`config.mk`:
```
export PLATFORM = asap7
export DESIGN_NAME = sspx_slv_sync
export DESIGN_NICKNAME = d
export VERILOG_FILES = /design/src/rtl/sspx_slv_sync_pkg.sv /design/src/rtl/sspx_sync.sv /design/src/rtl/sspx_slv_sync.sv
export SDC_FILE = /design/constraint.sdc
export NUM_CORES = 1
export LEC_CHECK = 0
export ABC_AREA = 0
export BUFFER_PORTS_ARGS = -buffer_cell BUFx2_ASAP7_75t_R
export CORE_ASPECT_RATIO = 1.25
export CORE_MARGIN = 2
export CORE_UTILIZATION = 25
export CORNER = BC
export DETAILED_ROUTE_END_ITERATION = 8
export PLACE_DENSITY = 0.54
export SLEW_MARGIN = 0
export SYNTH_ARGS = -nofsm -noshare
export SYNTH_HDL_FRONTEND = slang
export SYNTH_HIERARCHICAL = 1
export SYNTH_MINIMUM_KEEP_SIZE = 0
export SYNTH_SLANG_ARGS = --single-unit
```
`constraint.sdc`:
```
# times in ps, capacitances in fF
create_clock -name Clk -period 340 [get_ports Clk]
set_input_delay 68 -clock Clk [delete_from_list [all_inputs] [get_ports Clk]]
set_output_delay 68 -clock Clk [all_outputs]
set_load 3 [all_outputs]
```
`src/rtl/sspx_slv_sync_pkg.sv`:
```
`default_nettype none
// sspx_slv_sync_pkg -- state encoding, default widths and frame-length helper for the SSP slave.
// Rev 1.0
package sspx_slv_sync_pkg;

   localparam int SSPX_DEF_RA_W  = 3;
   localparam int SSPX_DEF_DAT_W = 12;
   localparam int SSPX_DEF_BC_W  = 5;

   typedef enum logic [2:0] {
      ST_IDLE = 3'd0,
      ST_HDR  = 3'd1,
      ST_DATA = 3'd2,
      ST_DONE = 3'd3,
      ST_WAIT = 3'd4
   } sspx_state_e;

   function automatic int sspx_frame_len(input int ra_w, input int dat_w);
      return ra_w + 1 + dat_w;
   endfunction

endpackage
`default_nettype wire

```
`src/rtl/sspx_sync.sv`:
```
`default_nettype none
// sspx_sync -- 2-FF synchroniser with one history stage for rise/fall detection, W bits wide.
// Rev 1.0
module sspx_sync #(
   parameter int W = 3
) (
   input  logic         clk_i,
   input  logic         rst_n_i,
   input  logic [W-1:0] d_i,
   output logic [W-1:0] q_o,
   output logic [W-1:0] rise_o,
   output logic [W-1:0] fall_o
);

   logic [W-1:0] meta_q;
   logic [W-1:0] sync_q;
   logic [W-1:0] hist_q;

   always_ff @(posedge clk_i) begin
      if (!rst_n_i) begin
         meta_q <= '0;
         sync_q <= '0;
         hist_q <= '0;
      end else begin
         meta_q <= d_i;
         sync_q <= meta_q;
         hist_q <= sync_q;
      end
   end

   assign q_o    = sync_q;
   assign rise_o = sync_q & ~hist_q;
   assign fall_o = ~sync_q & hist_q;

endmodule
`default_nettype wire

```
`src/rtl/sspx_slv_sync.sv`:
```
`default_nettype none
// sspx_slv_sync -- oversampled SPI mode-0 slave bridging a serial master to a register file.
// Rev 1.0; define SSPX_SLV_AUTOINC_EN for auto-incrementing burst transfers.
module sspx_slv_sync
   import sspx_slv_sync_pkg::*;
#(
   parameter int RA_W  = SSPX_DEF_RA_W,
   parameter int DAT_W = SSPX_DEF_DAT_W,
   parameter int BC_W  = SSPX_DEF_BC_W
) (
   input  logic             Clk,
   input  logic             Rst_N,
   input  logic             SSEL,
   input  logic             SCK,
   input  logic             MOSI,
   output logic             MISO,
   output logic             MOE,
   output logic [RA_W-1:0]  RA,
   output logic             WnR,
   output logic             RE,
   output logic             WE,
   output logic [DAT_W-1:0] DI,
   input  logic [DAT_W-1:0] DO,
   output logic             EOC,
   output logic             Abort,
   output logic [BC_W-1:0]  BC
);

   localparam int HDR_LEN   = RA_W + 1;
   localparam int FRAME_LEN = sspx_frame_len(RA_W, DAT_W);
   localparam int RX_W      = (HDR_LEN > DAT_W) ? HDR_LEN : DAT_W;
   localparam logic [BC_W-1:0] BC_HDR        = BC_W'(HDR_LEN);
   localparam logic [BC_W-1:0] BC_HDR_LAST   = BC_W'(HDR_LEN - 1);
   localparam logic [BC_W-1:0] BC_FRAME_LAST = BC_W'(FRAME_LEN - 1);

   logic [2:0] sync_q, sync_rise, sync_fall;
   logic       ssel_s, ssel_rise, ssel_fall, sck_rise, sck_fall, mosi_s;

   sspx_sync #(.W(3)) u_sync (
      .clk_i   (Clk),
      .rst_n_i (Rst_N),
      .d_i     ({SSEL, SCK, MOSI}),
      .q_o     (sync_q),
      .rise_o  (sync_rise),
      .fall_o  (sync_fall)
   );

   assign ssel_s    = sync_q[2];
   assign ssel_rise = sync_rise[2];
   assign ssel_fall = sync_fall[2];
   assign sck_rise  = sync_rise[1];
   assign sck_fall  = sync_fall[1];
   assign mosi_s    = sync_q[0];

   sspx_state_e      state_q, state_d;
   logic [BC_W-1:0]  bc_q, bc_d;
   logic [RX_W-1:0]  rx_q, rx_d, rx_shift;
   logic [DAT_W-1:0] tx_q, tx_d;
   logic [DAT_W-1:0] di_q, di_d;
   logic [RA_W-1:0]  ra_q, ra_d;
   logic [1:0]       settle_q, settle_d;
   logic miso_q, miso_d, wnr_q, wnr_d, burst_q, burst_d;
   logic re_q, re_d, we_q, we_d, eoc_q, eoc_d, abort_q, abort_d;

   assign rx_shift = {rx_q[RX_W-2:0], mosi_s};

   always_comb begin
      state_d  = state_q;
      bc_d     = bc_q;
      rx_d     = rx_q;
      tx_d     = tx_q;
      di_d     = di_q;
      ra_d     = ra_q;
      wnr_d    = wnr_q;
      miso_d   = miso_q;
      burst_d  = burst_q;
      re_d     = 1'b0;
      we_d     = 1'b0;
      eoc_d    = 1'b0;
      abort_d  = 1'b0;
      settle_d = (settle_q == 2'd3) ? settle_q : settle_q + 2'd1;

      if (ssel_fall) begin
         // Only a frame that received some bits of the current word is truncated.
         if ((state_q == ST_HDR || state_q == ST_DATA) && (bc_q != (burst_q ? BC_HDR : '0)))
            abort_d = 1'b1;
         state_d = ST_IDLE;
         bc_d    = '0;
         burst_d = 1'b0;
         miso_d  = 1'b0;
      end else begin
         case (state_q)
            ST_IDLE: begin
               bc_d    = '0;
               burst_d = 1'b0;
               miso_d  = 1'b0;
               // A rise seen while the synchroniser is still filling after reset is a frame already in flight.
               if (ssel_rise)
                  state_d = (settle_q == 2'd3) ? ST_HDR : ST_WAIT;
            end
            ST_HDR: begin
               if (sck_rise) begin
                  rx_d = rx_shift;
                  bc_d = bc_q + BC_W'(1);
                  if (bc_q == BC_HDR_LAST) begin
                     ra_d    = rx_shift[RA_W:1];
                     wnr_d   = rx_shift[0];
                     re_d    = 1'b1;
                     state_d = ST_DATA;
                  end
               end else if (sck_fall) begin
                  miso_d = 1'b0;
               end
            end
            ST_DATA: begin
               if (sck_rise) begin
                  rx_d = rx_shift;
                  bc_d = bc_q + BC_W'(1);
                  if (bc_q == BC_FRAME_LAST) begin
                     di_d    = rx_shift[DAT_W-1:0];
                     eoc_d   = 1'b1;
                     we_d    = wnr_q;
                     miso_d  = 1'b0;
                     state_d = ST_DONE;
                  end
               end else if (sck_fall) begin
                  miso_d = tx_q[DAT_W-1];
                  tx_d   = {tx_q[DAT_W-2:0], 1'b0};
               end
            end
            ST_DONE: begin
`ifdef SSPX_SLV_AUTOINC_EN
               // WE for the finished word is out now; advance the address only afterwards.
               ra_d    = ra_q + RA_W'(1);
               re_d    = 1'b1;
               bc_d    = BC_HDR;
               burst_d = 1'b1;
               state_d = ST_DATA;
`else
               miso_d  = 1'b0;
`endif
            end
            ST_WAIT: begin
               if (!ssel_s)
                  state_d = ST_IDLE;
            end
            default: state_d = ST_IDLE;
         endcase
      end

      if (re_q)
         tx_d = DO;
   end

   always_ff @(posedge Clk) begin
      if (!Rst_N) begin
         state_q  <= ST_IDLE;
         bc_q     <= '0;
         rx_q     <= '0;
         tx_q     <= '0;
         di_q     <= '0;
         ra_q     <= '0;
         wnr_q    <= 1'b0;
         miso_q   <= 1'b0;
         burst_q  <= 1'b0;
         settle_q <= 2'd0;
         re_q     <= 1'b0;
         we_q     <= 1'b0;
         eoc_q    <= 1'b0;
         abort_q  <= 1'b0;
      end else begin
         state_q  <= state_d;
         bc_q     <= bc_d;
         rx_q     <= rx_d;
         tx_q     <= tx_d;
         di_q     <= di_d;
         ra_q     <= ra_d;
         wnr_q    <= wnr_d;
         miso_q   <= miso_d;
         burst_q  <= burst_d;
         settle_q <= settle_d;
         re_q     <= re_d;
         we_q     <= we_d;
         eoc_q    <= eoc_d;
         abort_q  <= abort_d;
      end
   end

   assign MISO  = miso_q;
   assign MOE   = ssel_s;
   assign RA    = ra_q;
   assign WnR   = wnr_q;
   assign RE    = re_q;
   assign WE    = we_q;
   assign DI    = di_q;
   assign EOC   = eoc_q;
   assign Abort = abort_q;
   assign BC    = bc_q;

   logic w_unused;
   assign w_unused = ^{sync_q[1], sync_rise[0], sync_fall[0], rx_q[RX_W-1]};

endmodule
`default_nettype wire

```
==> metrics.txt <==
status=complete, no violations; Setup Viol. Count Final=0; clock power share=37.3%; power per cell area=16400 nW/um^2; Clock Sinks=62; row count=52; area delta synth->final=17.1%; Max clock buf depth=2; max_cap viols=0; final slew viol count=0; global-route wire length before repair=1260 microns; Pleak=32.0 nW; worst-path maximum fanout=25; global route overflow=0; CP cell instances=OR4x1 > OR3x1 > NAND2x1 > OA211x2; Syn Nets=338; die extent in x=15.5 microns; I/O pins=44; Comb pwr share=20.9%; Slew headroom=49.9%; CP top delay family=simple AND/OR/NAND/NOR gates; WHS=32.5 ps; fin crit share=72.2%; Max stage delay on crit path=70 ps; Pre-Repair DR Iteration Count=3; Yosys warning count=33; Mapped Avg Cell Area=0.129 sq um; setup tns final=0 ps; clock slew at reported path FFs=16 ps; Worst EP required=378 ps; fmax=4070 MHz; clock buffer count from CTS=9; unrepaired setup endpoints after global routing=no; CTS root buffer=BUFx4; total die area=285 sq um; maximum vdd drop=0.00280 V; DRC viols=0; largest net degree at the start of global routing=37; slowest stage cell, crit path=OR3x1; GPL Wtd Cong=0.543; Initial Util=25.8%; sequential power share=41.8%; nets@finish=377; core box area=160 sq um; Iter 0 DRT Violations=46; chip height=18.4 microns; Layout Skew=3.86 ps; share of cells above drive strength 1=45.2%; GRT Overall Usage=3.44%; post-route ant nets=0; vias per cell=5.64; DP HPWL=581 microns; synthesized area=41.3 sq um; CTS tree=built; via count=2646; Post-Route WL=774 microns; sw frac=27.5%; Diodes inserted=0; CP Launch Type=flop; routed len/inst=1.65 microns; Hold Buf Count CTS=0; Hold Path Class=in2reg; Clk Latency, worst-skew pair=47 ps; CP endpoint kind=flop; post_cts resized=0; fin crit period=246 ps; Post CTS Setup Buffer Count=0; P_sw=0.218 mW; Worst Path Buf+Inv=0; post-route insts no fill=469; Final Hold Vio Count=0; Worst-Margin Slew=160 ps; # H-tree levels=3; vias in the first global route=2552; WS Path Type=reg2reg; Placed Instances=453; input/output buffers=43; Data arrival, critical path=284 ps; synthesized instance count=321; P_int=0.574 mW
## final timing paths
path | startpoint | endpoint | slack [ps] | depth (start not counted)
max reg2reg | state_q[1]$_SDFFE_PP0P_ | DI[7]$_SDFFE_PN0P_ | 94 | 4
min | SSEL | u_sync/meta_q[2]$_SDFF_PN0_ | 32 | 2
max | state_q[1]$_SDFFE_PP0P_ | DI[7]$_SDFFE_PN0P_ | 94 | 4
min reg2reg | settle_q[1]$_SDFFE_PN0N_ | settle_q[1]$_SDFFE_PN0N_ | 38 | 1
## sequential cells by signal, summed over array words and instances (netlist names)
register,count
Abort,1
BC,5
DI,12
EOC,1
MISO,1
RA,3
RE,1
WE,1
WnR,1
rx_q,11
settle_q,2
state_q,3
tx_q,12
u_sync/hist_q,2
u_sync/meta_q,3
u_sync/q_o,3
## metal layers
metal / GRT usage [%] / wire length [microns] / vias to the layer above
M1: - / - / 1114
M7: 0 / 0 / -
M6: 0 / 0 / 0
M2: 6.87 / 304 / 1393
M3: 6.95 / 385 / 104
M4: 1.28 / 44 / 35
M5: 1.70 / 39 / 0
## through the flow
step                      util, %  cell area, sq um  total power, mW  setup WS [ps]
after floorplan                 -              41.3            0.493            143
after global placement       28.5              45.7            0.506           96.3
after detailed placement     28.5              45.7            0.507           92.5
after CTS                    30.2              48.3            0.797           91.4
after global routing         30.2              48.3            0.814           82.2
final                        30.2              48.3            0.791           94.4
## worst reg2reg max path, stage by stage (launching register included)
cell	delay (ps)
DFFHQNx1	70
OR4x1	38
OR3x1	70
NAND2x1	37
OA211x2	23
## power by group through the flow
stage               logic, mW  clock network [mW]  registers [mW]
floorplan               0.165                   0           0.328
global placement        0.165                   0           0.341
detailed placement      0.166                   0           0.341
CTS                     0.166               0.299           0.331
global route            0.174               0.308           0.333
finish                  0.165               0.295           0.331
## layout by cell type (no fill, tap or decap), drive strengths merged
master   count
NAND2       41
AND5         1
AO21         8
AND3        10
OA211       41
OR2          3
OR5          1
NOR2         6
INV         64
AO221        2
XNOR2        4
CKINVDC      1
OR4          6
AO211        1
AND4         3
BUF         59
AOI21        2
OA21        16
AND2        30
OR3          4
DFFHQN      62
## cell type report
cell class                 count  area, sq um
clock inverter                 1        0.321
multi-input combinational    179         18.4
timing repair buffer          44         3.22
clock buffer                  15         2.36
sequential                    62         18.1
fill                         738          112
tap                          104         3.03
inverter                      64         2.92
(Power assumes the default switching activity.)
